<file path="src/rtl/stream_pkg.sv">
// Shared stream defaults (beat width, packing ratio) and the lane-index width helper
// used by the stream FIFO blocks and the upsizer.
package stream_pkg;

  localparam int STREAM_IN_WIDTH = 8;
  localparam int STREAM_RATIO    = 4;

  // A single-lane stream still needs a 1-bit index to keep vectors legal.
  function automatic int lane_idx_width(input int ratio);
    return (ratio > 1) ? $clog2(ratio) : 1;
  endfunction

endpackage

</file>
<file path="src/rtl/stream_upsizer.sv">
// Packs RATIO narrow input beats little-endian into one wide output word; in_last
// flushes a partial word early, with out_keep marking the lanes actually filled.
module stream_upsizer
  import stream_pkg::*;
#(
  parameter int IN_WIDTH  = STREAM_IN_WIDTH,
  parameter int RATIO     = STREAM_RATIO,
  parameter int OUT_WIDTH = IN_WIDTH * RATIO
) (
  input  logic                 clk,
  input  logic                 rst_n,
  input  logic [IN_WIDTH-1:0]  in_data,
  input  logic                 in_valid,
  input  logic                 in_last,
  output logic                 in_ready,
  output logic [OUT_WIDTH-1:0] out_data,
  output logic [RATIO-1:0]     out_keep,
  output logic                 out_last,
  output logic                 out_valid,
  input  logic                 out_ready
);

  localparam int CNT_WIDTH = lane_idx_width(RATIO);

  logic [CNT_WIDTH-1:0]             r_cnt;
  logic [RATIO-1:0][IN_WIDTH-1:0]   r_acc;
  logic [RATIO-1:0][IN_WIDTH-1:0]   r_out_data;
  logic [RATIO-1:0]                 r_out_keep;
  logic                             r_out_last;
  logic                             r_out_valid;

  logic                             w_in_fire;
  logic                             w_out_fire;
  logic                             w_complete;
  logic [RATIO-1:0]                 w_lane_sel;
  logic [RATIO-1:0]                 w_keep;
  logic [RATIO-1:0][IN_WIDTH-1:0]   w_word;

  assign in_ready   = ~r_out_valid | out_ready;
  assign w_in_fire  = in_valid & in_ready;
  assign w_out_fire = r_out_valid & out_ready;
  assign w_complete = in_last | (r_cnt == CNT_WIDTH'(RATIO - 1));

  // Outgoing word: accumulated lanes below cnt, current beat in lane cnt, zero above.
  genvar gi;
  for (gi = 0; gi < RATIO; gi++) begin : g_lane
    assign w_lane_sel[gi] = (r_cnt == CNT_WIDTH'(gi));
    assign w_keep[gi]     = (CNT_WIDTH'(gi) <= r_cnt);
    assign w_word[gi]     = w_lane_sel[gi] ? in_data :
                            (w_keep[gi] ? r_acc[gi] : '0);
  end

  always_ff @(posedge clk or negedge rst_n) begin
    if (!rst_n) begin
      r_cnt <= '0;
      r_acc <= '0;
    end else if (w_in_fire) begin
      if (w_complete) begin
        r_cnt <= '0;
        r_acc <= '0;
      end else begin
        r_cnt        <= r_cnt + CNT_WIDTH'(1);
        r_acc[r_cnt] <= in_data;
      end
    end
  end

  // A completing beat may load while the previous word drains, keeping full rate.
  always_ff @(posedge clk or negedge rst_n) begin
    if (!rst_n) begin
      r_out_valid <= 1'b0;
      r_out_data  <= '0;
      r_out_keep  <= '0;
      r_out_last  <= 1'b0;
    end else if (w_in_fire && w_complete) begin
      r_out_valid <= 1'b1;
      r_out_data  <= w_word;
      r_out_keep  <= w_keep;
      r_out_last  <= in_last;
    end else if (w_out_fire) begin
      r_out_valid <= 1'b0;
    end
  end

  assign out_valid = r_out_valid;
  assign out_data  = r_out_data;
  assign out_keep  = r_out_keep;
  assign out_last  = r_out_last;

endmodule

</file>
<file path="config.mk">
export PLATFORM = ihp-sg13g2
export DESIGN_NAME = stream_upsizer
export DESIGN_NICKNAME = d
export VERILOG_FILES = /design/src/rtl/stream_pkg.sv /design/src/rtl/stream_upsizer.sv
export SDC_FILE = /design/constraint.sdc
export NUM_CORES = 1
export LEC_CHECK = 0
export BUFFER_PORTS_ARGS = -buffer_cell sg13g2_buf_2
export CAP_MARGIN = 20
export CORE_MARGIN = 18
export CORE_UTILIZATION = 41
export CTS_CLUSTER_DIAMETER = 40
export DETAILED_ROUTE_END_ITERATION = 6
export MAX_ROUTING_LAYER = Metal4
export PLACE_DENSITY_LB_ADDON = 0.15
export SLEW_MARGIN = 20
export SYNTH_ARGS = -nofsm -noshare
export SYNTH_HDL_FRONTEND = slang
export SYNTH_SLANG_ARGS = --single-unit
</file>
<file path="constraint.sdc">
create_clock -name clk -period 1 [get_ports clk]
set_input_delay 0.05 -clock clk [delete_from_list [all_inputs] [get_ports clk]]
set_output_delay 0.05 -clock clk [all_outputs]
set_load 0.05 [all_outputs]
</file>
==> metrics.cfg, run 1 <==
[logic_synthesis]
synth_cells=316
netlist_area_mm2=0.00539
synth_area_leader_cell=dfrbpq_1
yosysMostFrequentCell=nand2_1
syn_nets=329
ys_seq_elements=64
synth_ff_type=dfrbpq_1
synth_top_area_share=0.582
ys_types=20
synth_area_leaders=dfrbpq_1 58%, o21ai_1 11%, nand2_1 10%
syn_avg_cell_area_um2=17.0
yosysWarnings=1
synthTopCellsByCount=76 x nand2_1, 68 x o21ai_1, 64 x dfrbpq_1
seq_area_frac_synth=0.582

[floorplanning]
io_pins=52
core_mm2=0.0130
start_util=0.416
tap_cells=0
dieWidth_um=151
rows=30
die_area_mm2=0.0227
fp.dieH_um=151

[layout]
drive_above_1_share=0.240
area_growth_pct=26.6
antenna_cells=0
fillers=763
nets=442

[critical_path]
start_kind=flop
cp.arrival_ns=1.18
crit_path_end_kind=flop
cp.required_ns=1.21
crit_fanout=8
critPathKind=flop to flop

[drt]
route.detailed.wl_per_inst_um=24.3
via_per_inst=5.84
firstDrtPassIters=5
vias=2583
drc=0
drt.antenna.violating_nets=0
wl_um=10700
drt_iter0_markers=147

[clock_tree]
cts-root-buf=buf_4
cts_buffers=17
cts_sinks=64
clk_path_buf_depth=2
cts.reportedPaths.clkPinSlew_ns=0.03
clkLatencyLatePin_ns=0.33
cts_max_level=4
cts_tree=done

[timing]
setup_viol=0
fin_crit_sh=0.965
max_slew_margin=0.905
fmax_mhz=1040
rsz0062_at_grt=yes
hold_violations=0
drv_fanout=1
period_needed_ns=0.965
skew_ns=0.00354
tightest_slew_ns=0.239
timing.setup.tns_ns=0
finalMaxSlewViolations=0

[power]
power_frac_comb=0.224
power.total_mw=8.37
p_per_area_mw_per_mm2=1230
p_sw_frac=0.256
vdd_drop_max_mv=24.3
p_clk_frac=0.254
seq_power_share=0.521
internal_power_mw=6.23
switchingPower_mw=2.15
leakagePower_nw=423

[global_routing]
grt_util_all_layers=0.0932
grt_pass1_wl_um=16900
overflow=0
grt_pass1_vias=2673
busiest_layer=Metal2
grt_max_degree=17
metal4_usage=0
grt_use_metal2=0.171
grtUsagemetal3=0.105
grt_antenna_before_repair=0

[outcome]
violations=fanout limit
status=finished, violations left

[placement]
dp_hpwl_um=8150
gp_congestion=0.560
io_buffers=51

[flow_run]
cap_violations=0

[worst_hold_path]
min_path_type=flop to flop

## layer usage
layer,wire [um],share of wire
Metal5,0,0
Metal4,100,0.0093
Metal3,4770,0.44
Metal2,5870,0.55
## worst max-delay path, cell delays in order (launching register included)
cell and delay [ns]:
dfrbpq_2 0.19, buf_2 0.11, nor2b_1 0.14, buf_2 0.17, buf_1 0.10, o21ai_1 0.07, nand3_1 0.05
## timing repair
item                       in CTS  in global routing
setup endpoints to repair       0                 53
hold endpoints to repair       25                  0
setup buffers                   0                  3
hold buffers                   12                  0
gates resized for setup         0                 17
## registers in the layout, indices dropped and copies added, names as in the netlist
signal	flops
out_data	32
r_acc	24
out_keep	4
r_cnt	2
out_last	1
out_valid	1
## area by class of cell
class	instances	area, um^2	area share
inverters	11	59.9	0.00878
flip-flops and latches	64	3140	0.460
clock buffers	32	501	0.0734
repair buffers	120	1260	0.185
multi-input cells	215	1850	0.272
## worst paths after layout
| path | from | to | slack [ns] | cells past startpoint |
|---|---|---|---|---|
| setup / recovery | r_cnt[1] | r_acc[3] | 0.04 | 6 |
| hold / removal | out_keep[0] | out_keep[0] | 0.28 | 1 |
| setup reg to reg | r_cnt[1] | r_acc[3] | 0.04 | 6 |
| hold reg to reg | out_keep[0] | out_keep[0] | 0.28 | 1 |
| max in group asynchronous | rst_n | out_data[31] | 0.31 | 4 |
| min in group asynchronous | rst_n | r_acc[3] | 0.32 | 2 |
## layout by cell type (no fill, tap or decap), drive strengths merged
| master | instances |
|---|---|
| buf | 140 |
| nand2 | 76 |
| o21ai | 68 |
| dfrbpq | 64 |
| nor2b | 18 |
| nand3 | 17 |
| dlygate4sd3 | 12 |
| inv | 11 |
| a21oi | 10 |
| a22oi | 8 |
| nand4 | 7 |
| nor2 | 4 |
| a21o | 2 |
| or2 | 2 |
| nand2b | 2 |
| and2 | 1 |
## power groups by stage
stage | sequential [mW] | clock [mW] | combinational (mW)
2_1_floorplan | 4.91 | 0 | 0.709
3_3_place_gp | 4.39 | 0 | 1.82
5_1_grt | 4.42 | 2.29 | 2.03
4_1_cts | 4.37 | 2.17 | 1.86
6_report | 4.37 | 2.13 | 1.88
3_5_place_dp | 4.40 | 0 | 1.82
## per-stage QoR
stage	util	hold slack [ns]	cells	cell area, um^2	setup slack (ns)
CTS	0.519	0.285	439	6720	0.000834
detailed placement	0.465	0.275	395	6020	0.0129
global placement	0.465	0.271	395	6020	0.0185
global route	0.526	0.294	442	6820	-0.0108
finish	0.526	0.279	442	6820	0.0355
floorplan	-	0.147	316	5390	-0.0483
## kinds of logic after synthesis
family	after synthesis	share of synthesized area
AO/OA/AOI/OAI	88	0.152
buffers and inverters	37	0.0748
AND/OR/NAND/NOR	127	0.191
flip-flops	64	0.582
Power figures use the tool's default switching activity.
==> run 2: changes to the inputs <==
RECOVER_POWER = 100   (was default)
==> run 2 against run 1 <==
Compared with the run above: the run still ends with fanout limit unresolved; sequential share of layout area up 0.60 points; sequential cell count unchanged; wire length down 0.76%; count of clock-buffer cells in the layout unchanged; via count is 1.1% lower; die area stayed put.
==> metrics.cfg, run 2 (synthesis gave the netlist of run 1 again) <==
[drt]
drt_iter0_markers=150
drc=0
highest_layer=Metal4
drt.antenna.violating_nets=0
wl_um=10700
dr_wl_metal4_um=106
vias=2554
dr_wl_metal3_um=4740
metal2_length_um=5830
route.detailed.wl_per_inst_um=24.1
via_per_inst=5.78
firstDrtPassIters=4

[global_routing]
overflow=0
grt_util_all_layers=0.0932
grt_max_degree=17
grt_pass1_vias=2673
grt_pass1_wl_um=16900
grt_antenna_before_repair=0

[timing]
finalMaxSlewViolations=0
fin_crit_sh=0.969
rsz0062_at_grt=yes
setup_viol=0
fmax_mhz=1030
hold_violations=0
tightest_slew_ns=0.236
period_needed_ns=0.969
max_slew_margin=0.906
drv_fanout=1
setup_ws_ns=0.0309
skew_ns=0.00645

[placement]
gp_congestion=0.560
io_buffers=51
dp_hpwl_um=8150
dp_cells=395
preCtsSetupSlack_ns=0.0129

[clock_tree]
cts.reportedPaths.clkPinSlew_ns=0.03
cts-root-buf=buf_4
cts_buffers=17
cts_sinks=64
clkLatencyLatePin_ns=0.33
cts_max_level=4
cts_tree=done
clk_path_buf_depth=2

[floorplanning]
die_area_mm2=0.0227
rows=30
dieWidth_um=151
io_pins=52
start_util=0.416
fp.dieH_um=151
tap_cells=0
core_mm2=0.0130

[critical_path]
crit_end=r_acc[3]
crit_path_end_kind=flop
r2r_slack_ns=0.03
critPathKind=flop to flop
cp.required_ns=1.21
r2r_cells=6
rr_endpoint=r_acc[3]
r2r_start=r_cnt[1]
cp.arrival_ns=1.18
critPathLaunch=r_cnt[1]
start_kind=flop
crit_fanout=8

[layout]
nets=442
instances_no_fill=442
antenna_cells=0
largest_reg_flops=32
layout_common_cells=85 x buf_1, 76 x nand2_1, 68 x o21ai_1, 61 x dfrbpq_1, 26 x buf_2
fillers=770
area_growth_pct=25.0
drive_above_1_share=0.138
final_common_cell=buf_1

[outcome]
violations=fanout limit
status=finished, violations left

[power]
p_per_area_mw_per_mm2=1230
leakagePower_nw=425
vdd_drop_max_mv=24.8

[flow_run]
cap_violations=0

[worst_hold_path]
min_path_type=flop to flop

-- run 2: changes by cell type in the layout (fill, tap and decap cells not counted) --
cell / before / now
buf_1: 40 / 85
buf_2: 70 / 26
buf_4: 7 / 6
-- run 2: routing by layer --
layer | up-vias | track usage
Metal4 | 0 | 0
Metal5 | - | -
Metal1 | 1361 | -
Metal2 | 1166 | 0.171
Metal3 | 27 | 0.105
-- run 2: timing repair --
| item | CTS | global route |
|---|---|---|
| setup endpoints to repair | 0 | 53 |
| endpoints found under the hold margin | 25 | 0 |
| setup buffers | 0 | 3 |
| resized for setup | 0 | 17 |
| hold buffers | 12 | 0 |
-- run 2: critical path: stages, from the launching register on --
cell and delay (ns):
dfrbpq_2 0.19, buf_2 0.11, nor2b_1 0.14, buf_2 0.18, buf_1 0.10, o21ai_1 0.07
nand3_1 0.05
-- run 2: report_power, final --
part           switching, mW  total [mW]  internal [mW]
registers              0.171        4.36           4.19
clock network          0.759        2.13           1.37
logic                   1.21        1.80          0.587
-- run 2: area by class of cell --
class,count,area [um^2],area share
Timing Repair Buffer,120,1180,0.175
Inverter,11,59.9,0.00889
Sequential cell,64,3140,0.466
Clock buffer,32,501,0.0744
Multi-Input combinational cell,215,1850,0.275
-- run 2: worst min-delay path by stage --
stage | startpoint | endpoint | slack (ns) | depth (start not counted)
global placement | r_acc[22] | r_acc[22] | 0.27 | 2
finish | out_keep[0] | out_keep[0] | 0.28 | 1
CTS | out_keep[0] | out_keep[0] | 0.28 | 1
floorplan | rst_n | out_data[0] | 0.15 | 0
detailed placement | in_data[1] | r_acc[1] | 0.27 | 3
global route | out_keep[0] | out_keep[0] | 0.29 | 1
-- run 2: per-stage QoR --
| step | total power, mW | hold slack [ns] | area, um^2 | setup TNS [ns] | utilization |
|---|---|---|---|---|---|
| after global routing | 8.66 | 0.293 | 6730 | -0.0535 | 0.520 |
| final | 8.29 | 0.278 | 6730 | 0 | 0.520 |
| after detailed placement | 6.22 | 0.275 | 6020 | 0 | 0.465 |
| after floorplan | 5.62 | 0.147 | 5390 | -0.184 | - |
| after CTS | 8.39 | 0.285 | 6720 | 0 | 0.519 |
| after global placement | 6.21 | 0.271 | 6020 | 0 | 0.465 |
==> run 3: changes to the inputs <==
MAX_ROUTING_LAYER = default   (was Metal4)
==> run 3 against run 2 <==
Compared with the run above: the flow still finishes with violations (fanout limit); power is 0.17% higher; global-route usage down 2.6 points; register-to-register slack better by 0.02 ns; count of clock-buffer cells in the layout is the same; combinational power about the same; utilization is 0.29 points higher; sequential power hardly changed; sequential share of layout area down 0.26 points; clock skew barely moved; largest cell class unchanged; highest routed layer unchanged.
==> metrics.cfg, run 3 (synthesis gave the netlist of run 1 again) <==
[timing]
setup_ws_ns=0.0536
setup_viol=0
finalMaxSlewViolations=0
fmax_mhz=1060
max_slew_margin=0.905
fin_crit_sh=0.946
drv_fanout=1
tightest_slew_ns=0.237
skew_ns=0.00632
period_needed_ns=0.946
hold_violations=0
rsz0062_at_grt=yes
holdWs_ns=0.278

[drt]
vias=2557
drt_iter0_markers=154
via_per_inst=5.77
highest_layer=Metal4
route.detailed.wl_per_inst_um=24.1
drc=0
metal2_length_um=5700
wl_um=10700
drt.antenna.violating_nets=0
dr_wl_metal3_um=4830
firstDrtPassIters=4
dr_wl_metal4_um=133

[power]
seq_power_share=0.525
p_sw_frac=0.257
p_per_area_mw_per_mm2=1230
power_frac_comb=0.219
internal_power_mw=6.17
vdd_drop_max_mv=24.6
p_clk_frac=0.256
leakagePower_nw=424
switchingPower_mw=2.14

[global_routing]
grt_pass1_wl_um=16800
grt_max_degree=17
grt_antenna_before_repair=0
grt_pass1_vias=2660
grt_util_all_layers=0.0671
overflow=0

[floorplanning]
core_mm2=0.0130
tap_cells=0
rows=30
fp.dieH_um=151
start_util=0.416
io_pins=52
die_area_mm2=0.0227
dieWidth_um=151

[critical_path]
start_kind=flop
critPathSlowestCell=dfrbpq_2
critPathLaunch=r_cnt[0]
cp_cell_sequence=a21o_1 -> nand3_1 -> buf_8 -> buf_4 -> buf_2 -> nand2_1 -> o21ai_1
cp.arrival_ns=1.16
r2r_start=r_cnt[0]
crit_fanout=8
r2r_slack_ns=0.05
cpPeakStageDelay_ns=0.19
crit_path_end_kind=flop
critPathKind=flop to flop
cp.required_ns=1.21

[worst_hold_path]
min_path_type=flop to flop
min_from=out_keep[0]

[layout]
final_common_cell=buf_1
nets=443
fillers=762
layout_common_cells=88 x buf_1, 74 x nand2_1, 68 x o21ai_1, 61 x dfrbpq_1, 24 x buf_2
area_growth_pct=25.7
seq_area_mm2=0.00314
instances_no_fill=443
multi_input_area_mm2=0.00187
antenna_cells=0
drive_above_1_share=0.142
largest_reg_flops=32

[clock_tree]
cts_tree=done
cts_max_level=4
clkLatencyLatePin_ns=0.33
cts.reportedPaths.clkPinSlew_ns=0.03
clk_path_buf_depth=2
cts_buffers=17
cts-root-buf=buf_4
cts_sinks=64

[outcome]
violations=fanout limit
status=finished, violations left

[placement]
io_buffers=51
dp_cells=395
preCtsSetupSlack_ns=0.0129
gp_congestion=0.455
dp_hpwl_um=8150

[flow_run]
cap_violations=0

## run 3: area by class of cell
type / instances / share of cell area
Sequential cell: 64 / 0.464
Clock buffer: 32 / 0.0740
Inverter: 11 / 0.00884
Timing Repair Buffer: 121 / 0.178
Multi-Input combinational cell: 215 / 0.276
## run 3: per-stage QoR
stage | setup TNS [ns] | total power [mW] | utilization | instance area [um^2]
after floorplan | -0.184 | 5.62 | - | 5390
after global placement | 0 | 6.21 | 0.465 | 6020
after detailed placement | 0 | 6.22 | 0.465 | 6020
after CTS | 0 | 8.39 | 0.519 | 6720
after global routing | -0.0694 | 8.68 | 0.523 | 6770
final | 0 | 8.30 | 0.523 | 6770
## run 3: repair_timing
item / 4_1_cts / 5_1_grt
hold buffers: 12 / 0
setup endpoints to repair: 0 / 54
hold endpoints to repair: 25 / 0
gates resized for setup: 0 / 21
setup buffers: 0 / 4
## run 3: power groups by stage
stage / sequential, mW / combinational (mW) / clock (mW)
6_report: 4.36 / 1.82 / 2.12
5_1_grt: 4.41 / 1.98 / 2.29
4_1_cts: 4.37 / 1.86 / 2.17
3_5_place_dp: 4.40 / 1.82 / 0
3_3_place_gp: 4.39 / 1.82 / 0
2_1_floorplan: 4.91 / 0.709 / 0
## run 3: path summary, 6_finish.rpt
path	to	depth (start not counted)
worst max-delay path	out_data[20]	7
worst min-delay path	out_keep[0]	1
worst max register to register	out_data[20]	7
worst min register to register	out_keep[0]	1
max in group asynchronous	out_data[29]	4
min in group asynchronous	r_acc[6]	2
## run 3: worst max-delay path, delay by kind of cell, from the launching register on
kind                   cells  cell delay, ns
DFF                        1            0.19
buffers and inverters      3            0.30
and+or+nand+nor            2            0.16
AOI/OAI and AO/OA          2            0.17
## run 3: metal layers
metal / vias up / global-route usage
Metal1: 1362 / -
Metal3: 24 / 0.106
Metal4: 0 / 0
Metal5: - / 0
Metal2: 1171 / 0.170
